<file path="src/rtl/tcpip_tx_sched_pkg.sv">
// Shared constants and encodings for the TX scheduler: ethertypes, grant selects, FSM states.
package tcpip_tx_sched_pkg;

  localparam logic [15:0] ETH_TYPE_IPV4 = 16'h0800;
  localparam logic [15:0] ETH_TYPE_ARP  = 16'h0806;

  typedef enum logic [1:0] {
    TX_SEL_NONE = 2'b00,
    TX_SEL_ARP  = 2'b01,
    TX_SEL_IP   = 2'b10,
    TX_SEL_UDP  = 2'b11
  } tx_sel_e;

  typedef enum logic [1:0] {
    ST_IDLE  = 2'd0,
    ST_START = 2'd1,
    ST_BUSY  = 2'd2,
    ST_GAP   = 2'd3
  } state_e;

endpackage

</file>
<file path="src/rtl/tcpip_tx_arb.sv">
// Combinational winner select: ARP has strict priority, IP and UDP alternate via last_ip.
module tcpip_tx_arb
  import tcpip_tx_sched_pkg::*;
(
  input  logic    arp_pend,
  input  logic    ip_pend,
  input  logic    udp_tx_req,
  input  logic    last_ip,
  output tx_sel_e sel,
  output logic    grant_valid
);

  always_comb begin
    sel = TX_SEL_NONE;
    if (arp_pend)
      sel = TX_SEL_ARP;
    else if (ip_pend && udp_tx_req)
      sel = last_ip ? TX_SEL_UDP : TX_SEL_IP;
    else if (ip_pend)
      sel = TX_SEL_IP;
    else if (udp_tx_req)
      sel = TX_SEL_UDP;
  end

  assign grant_valid = arp_pend | ip_pend | udp_tx_req;

endmodule

</file>
<file path="src/rtl/tcpip_tx_sched.sv">
// Shares the MAC TX engine between ARP replies, IPv4 replies and user UDP sends,
// with an inter-frame gap after every frame and a watchdog on hung transfers.
module tcpip_tx_sched
  import tcpip_tx_sched_pkg::*;
#(
  parameter int IFG_CYCLES = 12,
  parameter int TX_TIMEOUT = 4095
) (
  input  logic        rx_clk,
  input  logic        rst_n,
  input  logic        ip_pkt_end,
  input  logic [15:0] ip_prot_type,
  input  logic        udp_tx_req,
  input  logic        tx_done,
  output logic        tx_start,
  output logic [1:0]  tx_sel,
  output logic        udp_tx_ack,
  output logic        tx_abort,
  output logic        busy,
  output logic [7:0]  drop_cnt
);

  localparam int TO_W  = $clog2(TX_TIMEOUT + 1);
  localparam int GAP_W = $clog2(IFG_CYCLES + 1);
  localparam logic [TO_W-1:0]  TO_LAST  = TO_W'(TX_TIMEOUT - 1);
  localparam logic [GAP_W-1:0] GAP_LAST = GAP_W'(IFG_CYCLES - 1);

  state_e           state;
  tx_sel_e          sel_q;
  tx_sel_e          win_sel;
  logic             grant_valid;
  logic             arp_pend, ip_pend, last_ip;
  logic [TO_W-1:0]  to_cnt;
  logic [GAP_W-1:0] gap_cnt;
  logic             grant, arp_set, ip_set, arp_clr, ip_clr, drop;

  function automatic logic [7:0] sat_inc(input logic [7:0] v);
    return (v == 8'hFF) ? v : v + 8'd1;
  endfunction

  tcpip_tx_arb u_arb (
    .arp_pend    (arp_pend),
    .ip_pend     (ip_pend),
    .udp_tx_req  (udp_tx_req),
    .last_ip     (last_ip),
    .sel         (win_sel),
    .grant_valid (grant_valid)
  );

  assign grant   = (state == ST_IDLE) && grant_valid;
  assign arp_set = ip_pkt_end && (ip_prot_type == ETH_TYPE_ARP);
  assign ip_set  = ip_pkt_end && (ip_prot_type == ETH_TYPE_IPV4);
  assign arp_clr = grant && (win_sel == TX_SEL_ARP);
  assign ip_clr  = grant && (win_sel == TX_SEL_IP);
  // A new request arriving on the grant cycle is kept, not counted as lost.
  assign drop    = (arp_set && arp_pend && !arp_clr) || (ip_set && ip_pend && !ip_clr);
  assign tx_sel  = sel_q;

  always_ff @(posedge rx_clk or negedge rst_n) begin
    if (!rst_n) begin
      arp_pend <= 1'b0;
      ip_pend  <= 1'b0;
      drop_cnt <= 8'd0;
    end else begin
      arp_pend <= arp_set | (arp_pend & ~arp_clr);
      ip_pend  <= ip_set  | (ip_pend  & ~ip_clr);
      if (drop)
        drop_cnt <= sat_inc(drop_cnt);
    end
  end

  always_ff @(posedge rx_clk or negedge rst_n) begin
    if (!rst_n) begin
      state      <= ST_IDLE;
      sel_q      <= TX_SEL_NONE;
      tx_start   <= 1'b0;
      udp_tx_ack <= 1'b0;
      tx_abort   <= 1'b0;
      busy       <= 1'b0;
      last_ip    <= 1'b0;
      to_cnt     <= '0;
      gap_cnt    <= '0;
    end else begin
      tx_start   <= 1'b0;
      udp_tx_ack <= 1'b0;
      tx_abort   <= 1'b0;
      case (state)
        ST_IDLE: if (grant_valid) begin
          state      <= ST_START;
          sel_q      <= win_sel;
          tx_start   <= 1'b1;
          udp_tx_ack <= (win_sel == TX_SEL_UDP);
          busy       <= 1'b1;
          if (win_sel == TX_SEL_IP)
            last_ip <= 1'b1;
          else if (win_sel == TX_SEL_UDP)
            last_ip <= 1'b0;
        end
        ST_START: begin
          state  <= ST_BUSY;
          to_cnt <= '0;
        end
        // Completion takes precedence over a coincident timeout.
        ST_BUSY: if (tx_done) begin
          state   <= ST_GAP;
          sel_q   <= TX_SEL_NONE;
          gap_cnt <= '0;
        end else if (to_cnt == TO_LAST) begin
          state    <= ST_GAP;
          sel_q    <= TX_SEL_NONE;
          tx_abort <= 1'b1;
          gap_cnt  <= '0;
        end else begin
          to_cnt <= to_cnt + 1'b1;
        end
        ST_GAP: if (gap_cnt == GAP_LAST) begin
          state <= ST_IDLE;
          busy  <= 1'b0;
        end else begin
          gap_cnt <= gap_cnt + 1'b1;
        end
        default: state <= ST_IDLE;
      endcase
    end
  end

endmodule

</file>
<file path="config.mk">
export PLATFORM = asap7
export DESIGN_NAME = tcpip_tx_sched
export DESIGN_NICKNAME = d
export VERILOG_FILES = /design/src/rtl/tcpip_tx_sched_pkg.sv /design/src/rtl/tcpip_tx_arb.sv /design/src/rtl/tcpip_tx_sched.sv
export SDC_FILE = /design/constraint.sdc
export NUM_CORES = 1
export LEC_CHECK = 0
export ABC_AREA = 1
export BUFFER_PORTS_ARGS = -buffer_cell BUFx2_ASAP7_75t_R
export CAP_MARGIN = 15
export CORE_MARGIN = 1.5
export CORE_UTILIZATION = 50
export CORNER = TC
export CTS_CLUSTER_SIZE = 30
export DETAILED_ROUTE_END_ITERATION = 12
export GPL_ROUTABILITY_DRIVEN = 0
export PLACE_DENSITY_LB_ADDON = 0.08
export SLEW_MARGIN = 10
export SYNTH_ARGS = -nofsm -noshare
export SYNTH_HDL_FRONTEND = slang
export SYNTH_HIERARCHICAL = 1
export SYNTH_MINIMUM_KEEP_SIZE = 0
export SYNTH_SLANG_ARGS = --single-unit
</file>
<file path="constraint.sdc">
# times in ps, capacitances in fF
create_clock -name rx_clk -period 470 [get_ports rx_clk]
set_clock_uncertainty 10 [all_clocks]
set_input_delay 70.5 -clock rx_clk [delete_from_list [all_inputs] [get_ports rx_clk]]
set_output_delay 70.5 -clock rx_clk [all_outputs]
set_load 1 [all_outputs]
</file>
# After elaboration in Yosys (flattened, before gate mapping)
# Index checks and enable logic that the tools add are counted.
# word_totals
ff_bits	35
inputBits	21
out_inout_bits	14
wordCells	100
# classes
n_addsub	3
eq_ne	17
muxes	33
n_bitwise	9
n_reduce_logical	26
# op_table
op	count
16-bit by 12-bit equality test with 1-bit output, second input constant	2
12-bit 2-to-1 mux	2
12-bit case mux with 2 select lines	1
2-bit 2-to-1 mux	11
3-bit AND reduction	6
12-bit by 1-bit adder with 12-bit output, second input constant	1
12-bit equality test, second input constant	1
1-bit 2-to-1 mux	12
4-bit 2-to-1 mux	3
1-bit logical AND	10
2-bit inequality test, second input constant	5
2-bit nonzero test	5
8-bit by 1-bit adder with 8-bit output, second input constant	1
2-bit equality test, second input constant	4
8-bit equality test, second input constant	1
2-bit case mux with 4 select lines	1
4-bit case mux with 2 select lines	1
4-bit by 1-bit adder with 4-bit output, second input constant	1
2-bit by 1-bit equality test with 1-bit output, second input constant	2
4-bit equality test, second input constant	1
1-bit bitwise OR	4
2-bit case mux with 2 select lines	1
3-bit inequality test, second input constant	1
1-bit NOT	3
other kinds (6)	8

# Logic depth before layout (Yosys ltp)
# Gate-level depths: netlist of run 1.
# depth
word_depth	10
ltp_mapped	12
mapped_depth_nobuf	12

# Cells and area by module
# Netlist of run 1, hierarchy kept.
# by_module_without_submodules
module	instances	cells_each	area_per_inst_um2	seq_area_each_um2
tcpip_tx_sched	1	273	35.298	13.268
tcpip_tx_arb	1	6	0.496	0.000

# Worst setup path before layout of run 1
# OpenSTA, ideal clock, no wires.
# synth_path
path_type	register -> register
from	register ip_pend
to	register drop_cnt[6]
t_arrival_ps	277.4
t_required_ps	433.1
slack_ps	155.6
path_stages_with_launch	13
n_path_buf	0
synth_period_minus_slack_ps	314.4
cell_sequence	DFFASRHQNx1 -> INVx1 -> INVx2 -> OAI21x1 -> NAND2x1 -> INVx1 -> AND2x2 -> INVx1 -> OAI21x1 -> NOR3x1 -> NOR2x1 -> NOR2x1 -> OAI21x1
# synth_via
elab_chain_len	9
# synth_lines
element	line	rtl
from (decl)	tcpip_tx_sched.sv:32	logic arp_pend, ip_pend, last_ip;
from (signal assigned)	tcpip_tx_sched.sv:66	ip_pend <= ip_set | (ip_pend & ~ip_clr);
2-bit 2-to-1 mux / 1-bit logical AND (equally long branches)	tcpip_tx_arb.sv:19, tcpip_tx_arb.sv:17	
2-bit 2-to-1 mux *	tcpip_tx_arb.sv:17	else if (ip_pend && udp_tx_req)
2-bit 2-to-1 mux *	tcpip_tx_arb.sv:15	if (arp_pend)
named net win_sel[0]	tcpip_tx_sched.sv:30	tx_sel_e win_sel;
2-bit by 1-bit equality test with 1-bit output / 2-bit equality test (equally long branches)	tcpip_tx_sched.sv:53, tcpip_tx_sched.sv:54	
1-bit logical AND, on equally long branches	tcpip_tx_sched.sv:53, tcpip_tx_sched.sv:54	
1-bit logical NOT	tcpip_tx_sched.sv:56	assign drop = (arp_set && arp_pend && !arp_clr) || (ip_set && ip_pend && !ip_clr);
1-bit logical AND	tcpip_tx_sched.sv:56	
1-bit logical OR *	tcpip_tx_sched.sv:56	
2-bit AND reduction (no line) *	n/a	
to (signal assigned)	tcpip_tx_sched.sv:68	drop_cnt <= sat_inc(drop_cnt);
to (decl)	tcpip_tx_sched.sv:20	output logic [7:0] drop_cnt
# Mark *: on every way through the listed nets, which the timed path passes. The rest lies on a longest branch.
# A chain may end at the register's enable or synchronous reset.

# Worst setup path after layout of run 1
# layout_path
from	register to_cnt[1]
to	register to_cnt[9]
# layout_via
elab_chain_len	4
# layout_lines
element	line	rtl
from (decl)	tcpip_tx_sched.sv:33	logic [TO_W-1:0] to_cnt;
from (signal assigned)	tcpip_tx_sched.sv:114	to_cnt <= to_cnt + 1'b1;
12-bit by 1-bit adder with 12-bit output	tcpip_tx_sched.sv:114	
12-bit 2-to-1 mux	tcpip_tx_sched.sv:108	end else if (to_cnt == TO_LAST) begin
12-bit 2-to-1 mux	tcpip_tx_sched.sv:104	ST_BUSY: if (tx_done) begin
12-bit case mux with 2 select lines	tcpip_tx_sched.sv:87	case (state)
# Several ways; a longest one is shown, not always the timed one. The select of a mux whose other input is x is not followed.

==> flow_summary.yaml, run 1 <==
critical_path:
  crit_path_start_kind: "register"
  cp_max_fo: 11
  required_ps: 497
  critPathMaxStageDelay_ps: 85
  critPathCaptureType: "register"
  path_delay_family: "simple AND/OR/NAND/NOR gates"
  worst-path-buf-inv: 2
  path_class: "register to register"
  critPathArrivalTime_ps: 364
  path_common_cell: "NAND2x1"
  crit_slowest_cell: "DFFASRHQNx1"
  cp_cell_sequence: "INVx2 -> NAND2x1 -> OR3x1 -> OAI21x1 -> NAND2x2 -> INVx2 -> NAND2x1 -> NAND2x1"
finish:
  area_delta_synth_final_pct: 17.0
  post-route-util_pct: 61.4
  mostFrequentLayoutCells: "42 x INVx1, 42 x NAND2x1, 41 x NOR2x1, 39 x BUFx2"
  drive_gt1_share_pct: 24.1
  antennaDiodeCount: 0
  layout.nets: 372
flow_run:
  drv_cap: 0
yosys:
  ys_ff_latch: 35
  yosysWarningCount: 33
  syn_area_per_cell_um2: 0.128
  synth_ff_type: "DFFASRHQNx1"
  netlist-cell-type-count: 28
  netlist_instances: 279
  synth_area_leaders: "DFFASRHQNx1 37%, NAND2x1 10%, NOR2x1 10%"
  yosysTopAreaCell: "DFFASRHQNx1"
  synth.cell_area_um2: 35.8
  ys_seq_area_share_pct: 37.1
  synth_top_area_share_pct: 37.1
  synthArstFlopShare_pct: 100
routing:
  route.detailed.wl_per_inst_um: 1.36
  drt_pass1_iterations: 2
  m2_length_um: 235
  ant_nets: 0
  totalWireLength_um: 560
  drc: 0
  drt_first_iter_violations: 66
  routed_via_density: 5.84
  route.m4.wl_um: 43
  wl_m3_um: 261
  vias: 2407
placed_design:
  placement.io_buffers: 34
  post-place-ws_ps: 132
  dp_hpwl_um: 447
clock_network:
  cts.clk_slew.worst_paths_ps: 38
  clk_path_buf_depth: 2
  cts_buffers: 5
  cts_setup_buffers: 0
  h-tree-depth: 2
  cts_resized: 0
  clock-sinks: 35
  insertion_delay_ps: 53
  cts_tree: "done"
  hold_buffers: 0
  cts_root_buf: "BUFx2"
timing:
  tightest_slew_ps: 160
  worst_slack_ps: 133
  rsz0062_at_grt: "no"
  fmax_ghz: 2.97
  max_slew_margin_pct: 50.0
  setup_viol: 0
  slew_violations: 0
  period_needed_ps: 337
  final.period_utilization_pct: 71.7
  hold_viol: 0
  tns_ps: 0
grt:
  grt_max_degree: 36
  grt_pass1_wl_um: 977
  grt_pass1_vias: 2269
  overflow: 0
  grt_use_total_pct: 5.37
floorplan:
  die_area_um2: 131
  ios: 35
  die_w_um: 11.5
  initial_core_util_pct: 52.5
  chipHeight_um: 11.5
  core_um2: 68.2
  num_rows: 30
power:
  power_density_nw_per_um2: 7100
  vdd_drop_max_uv: 2110
  p_leak_nw: 29.0
status:
  status: "complete, no violations"
min_path:
  hp-class: "primary input to async pin"
-- metrics by stage --
| stage | cell area [µm²] | hold WS (ps) | total power, mW | std cells |
|---|---|---|---|---|
| floorplan | 37.3 | 39.3 | 0.233 | 313 |
| global placement | 41.1 | 47.2 | 0.245 | 404 |
| detailed placement | 41.1 | 47.4 | 0.245 | 404 |
| CTS | 41.9 | 31.6 | 0.299 | 412 |
| global route | 41.9 | 31.1 | 0.311 | 412 |
| finish | 41.9 | 28.5 | 0.297 | 412 |
-- power breakdown --
group          leakage (nW)  internal, mW  total, mW  switching [mW]
combinational          22.8        0.0502      0.138          0.0881
sequential             5.35        0.0844      0.104          0.0196
clock                 0.853        0.0220     0.0550          0.0330
-- per-layer routing --
layer	up-vias	global-route usage, %	part of all wire, %
M3	85	10.3	47
M7	-	0	0
M5	0	1.60	3.4
M4	25	2.36	7.7
M2	1327	12.0	42
M6	0	0	0
M1	970	-	-
-- logic make-up (layout without fill, tap and decap cells) --
group / count (synthesis) / after routing / share of synthesized area (%)
flops: 35 / 35 / 37.1
buf+inv: 58 / 97 / 8.39
other cells: 1 / 35 / 0.122
xor+xnor: 10 / 10 / 4.48
compound gates: 54 / 54 / 16.5
simple gates: 121 / 121 / 33.4
-- registers in the layout (all words and copies together) (netlist names) --
signal / flops
tx_abort: 1
tx_start: 1
busy: 1
last_ip: 1
state: 2
drop_cnt: 8
arp_pend: 1
udp_tx_ack: 1
gap_cnt: 4
to_cnt: 12
ip_pend: 1
tx_sel: 2
-- area by class of cell --
| class | instances | area, µm² |
|---|---|---|
| clock inverter | 2 | 0.175 |
| timing repair buffer | 34 | 2.48 |
| tap | 60 | 1.75 |
| clock buffer | 6 | 0.569 |
| multi-input combinational | 185 | 19.5 |
| inverter | 55 | 2.62 |
| fill | 413 | 26.4 |
| sequential | 35 | 13.3 |
| tie | 35 | 1.53 |
-- Yosys cell counts (3+ instances only) --
| cell | number |
|---|---|
| INVx1 | 42 |
| NAND2x1 | 42 |
| NOR2x1 | 41 |
| DFFASRHQNx1 | 35 |
| OAI21x1 | 23 |
| AO21x1 | 11 |
| INVx2 | 11 |
| NAND3x1 | 11 |
| AOI21x1 | 10 |
| XOR2x2 | 8 |
| AND2x2 | 6 |
| AND3x1 | 5 |
| OA21x2 | 5 |
| OR3x1 | 5 |
| AO21x2 | 3 |
| NOR3x1 | 3 |
| OR2x2 | 3 |
-- final timing paths --
check | start | slack, ps | to | cells after the start
setup reg to reg | to_cnt[1] | 133 | to_cnt[9] | 8
min in group rx_clk | udp_tx_req | 43 | tx_sel[0] | 5
hold reg to reg | drop_cnt[6] | 45 | drop_cnt[6] | 1
max in group asynchronous | rst_n | 385 | to_cnt[10] | 1
hold / removal | rst_n | 29 | drop_cnt[1] | 1
setup / recovery | to_cnt[1] | 133 | to_cnt[9] | 8
Power figures use the tool's default switching activity.
==> run 2: changes to the inputs <==
Settings changed: ABC_AREA 1 to 0.
Clock period 470 ps to 320 ps, I/O delays scaled along.
==> flow_summary.yaml, run 2 <==
finish:
  filler_cell_count: 315
  antennaDiodeCount: 0
  top_register: "to_cnt"
  final_common_cell: "BUFx2"
  design_area_um2: 35.9
  top_regs: "to_cnt (12), drop_cnt (8), gap_cnt (4)"
  largest_reg_flops: 12
  drive_gt1_share_pct: 31.3
  area_delta_synth_final_pct: 25.2
  mostFrequentLayoutCells: "39 x BUFx2, 35 x INVx1, 35 x DFFASRHQNx1, 35 x TIEHIx1"
  layout.nets: 311
timing:
  rsz0062_at_grt: "no"
  tightest_slew_ps: 153
  max_slew_margin_pct: 52.1
  slew_violations: 0
  setup_viol: 0
  final.period_utilization_pct: 97.4
  period_needed_ps: 312
  fmax_ghz: 3.21
  hold_viol: 0
  tns_ps: 0
clock_network:
  clk_path_buf_depth: 2
  cts_tree: "done"
  clock-sinks: 35
  cts_resized: 0
  hold_buffers: 0
  cts_setup_buffers: 0
  h-tree-depth: 2
  cts_root_buf: "BUFx2"
  cts.clk_slew.worst_paths_ps: 37
  insertion_delay_ps: 53
  cts_buffers: 5
critical_path:
  cp_max_fo: 5
  critPathArrivalTime_ps: 356
  critPathCaptureType: "register"
  path_class: "register to register"
  crit_path_start_kind: "register"
  required_ps: 364
yosys:
  yosysWarningCount: 33
  yosysTopAreaCell: "DFFASRHQNx1"
  netlist-cell-type-count: 30
  synth_ff_type: "DFFASRHQNx1"
  ys_ff_latch: 35
  synth.cell_area_um2: 28.7
  netlist_instances: 206
  synthArstFlopShare_pct: 100
  synth_area_leaders: "DFFASRHQNx1 46%, INVx1 5.5%, OR4x1 5.0%"
  ys_seq_area_share_pct: 46.3
  synth_top_area_share_pct: 46.3
  syn_area_per_cell_um2: 0.139
  synthTopCellsByCount: "36 x INVx1, 35 x DFFASRHQNx1, 15 x AND3x1, 15 x NAND2x1, 14 x OR4x1"
  yosysMostFrequentCell: "INVx1"
placed_design:
  placed_area_um2: 35.1
  placement.io_buffers: 34
  dp_hpwl_um: 420
floorplan:
  ios: 35
  num_rows: 27
  chipHeight_um: 10.6
  core_um2: 55.1
  die_area_um2: 112
  initial_core_util_pct: 52.0
  die_w_um: 10.6
routing:
  route.detailed.wl_per_inst_um: 1.54
  totalWireLength_um: 531
  routed_via_density: 6.33
  ant_nets: 0
  drt_pass1_iterations: 2
  drt_first_iter_violations: 38
  vias: 2185
  drc: 0
grt:
  grt_max_degree: 36
  overflow: 0
  grt_pass1_wl_um: 866
  grt_pass1_vias: 1977
  grt_use_total_pct: 5.92
min_path:
  hp-class: "primary input to async pin"
status:
  status: "complete, no violations"
power:
  vdd_drop_max_uv: 2860
  power_density_nw_per_um2: 10200
  p_leak_nw: 27.3
flow_run:
  drv_cap: 0
run 2: cell types whose count changed after synthesis, sizes merged, moves of 5 or more:
cell | before | now
OR3 | 5 | 11
NAND2 | 43 | 15
NOR2 | 42 | 6
AOI21 | 10 | 4
AND3 | 5 | 15
NAND3 | 12 | 0
OAI21 | 23 | 4
OR4 | 1 | 16
XOR2 | 8 | 3
INV | 55 | 37
OA211 | 0 | 6
OR5 | 0 | 9
run 2: final cells by class:
type / instances / area [µm²] / area share [%]
repair buffers: 47 / 3.62 / 10.1
clock buffers: 7 / 0.744 / 2.07
well taps: 54 / 1.57 / 4.39
tie cells: 35 / 1.53 / 4.26
flip-flops and latches: 35 / 13.3 / 37.0
inverters: 37 / 1.65 / 4.59
clock inverters: 1 / 0.0729 / 0.203
multi-input cells: 129 / 13.4 / 37.4
run 2: stage by stage:
step	cells	hold WS, ps	total power [mW]	worst slack (ps)	utilization (%)
floorplan	240	16.8	0.254	2.91	-
global placement	337	51.6	0.281	16.4	63.7
detailed placement	337	53.0	0.282	12.6	63.7
CTS	345	7.24	0.366	10.1	65.1
global route	345	4.93	0.378	3.87	65.1
finish	345	3.77	0.366	8.46	65.1
run 2: path summary, 6_finish.rpt:
check                           cells after the start       startpoint  slack (ps)           to
worst max-delay path                                5        to_cnt[1]           8   gap_cnt[2]
worst min-delay path                                1            rst_n           4      last_ip
max in group asynchronous                           1            rst_n         258  drop_cnt[4]
worst max register to register                      5        to_cnt[1]           8   gap_cnt[2]
worst min register to register                      1       gap_cnt[3]          52   gap_cnt[3]
min in group rx_clk                                 3  ip_prot_type[2]           9      ip_pend
run 2: where the power goes:
part	internal (mW)	leakage (nW)	switching, mW
sequential	0.127	5.63	0.0215
clock	0.0407	0.964	0.0450
combinational	0.0620	20.7	0.0692
run 2: kinds of logic after synthesis:
| logic type | count (synthesis) | share of synthesized area, % |
|---|---|---|
| AOI/OAI and AO/OA | 41 | 16.4 |
| xor gates and xnor gates | 5 | 2.80 |
| buffers and inverters | 41 | 6.71 |
| DFF | 35 | 46.3 |
| other | 1 | 0.153 |
| and+or+nand+nor | 83 | 27.7 |
run 2: worst max-delay path: stages, from the launching register on:
cell and delay [ps]:
DFFASRHQNx1 77, OR4x1 46, OR4x2 58, AND2x4 26
OR5x1 52, OA211x2 42
run 2: per-layer routing:
metal  GRT usage, %  up-vias  wire length, µm
M1                -      850                -
M2             12.7     1184              207
M3             11.5      119              254
M4             2.03       32               39
M5             2.74        0               30
M6                0        0                0
M7                0        -                0
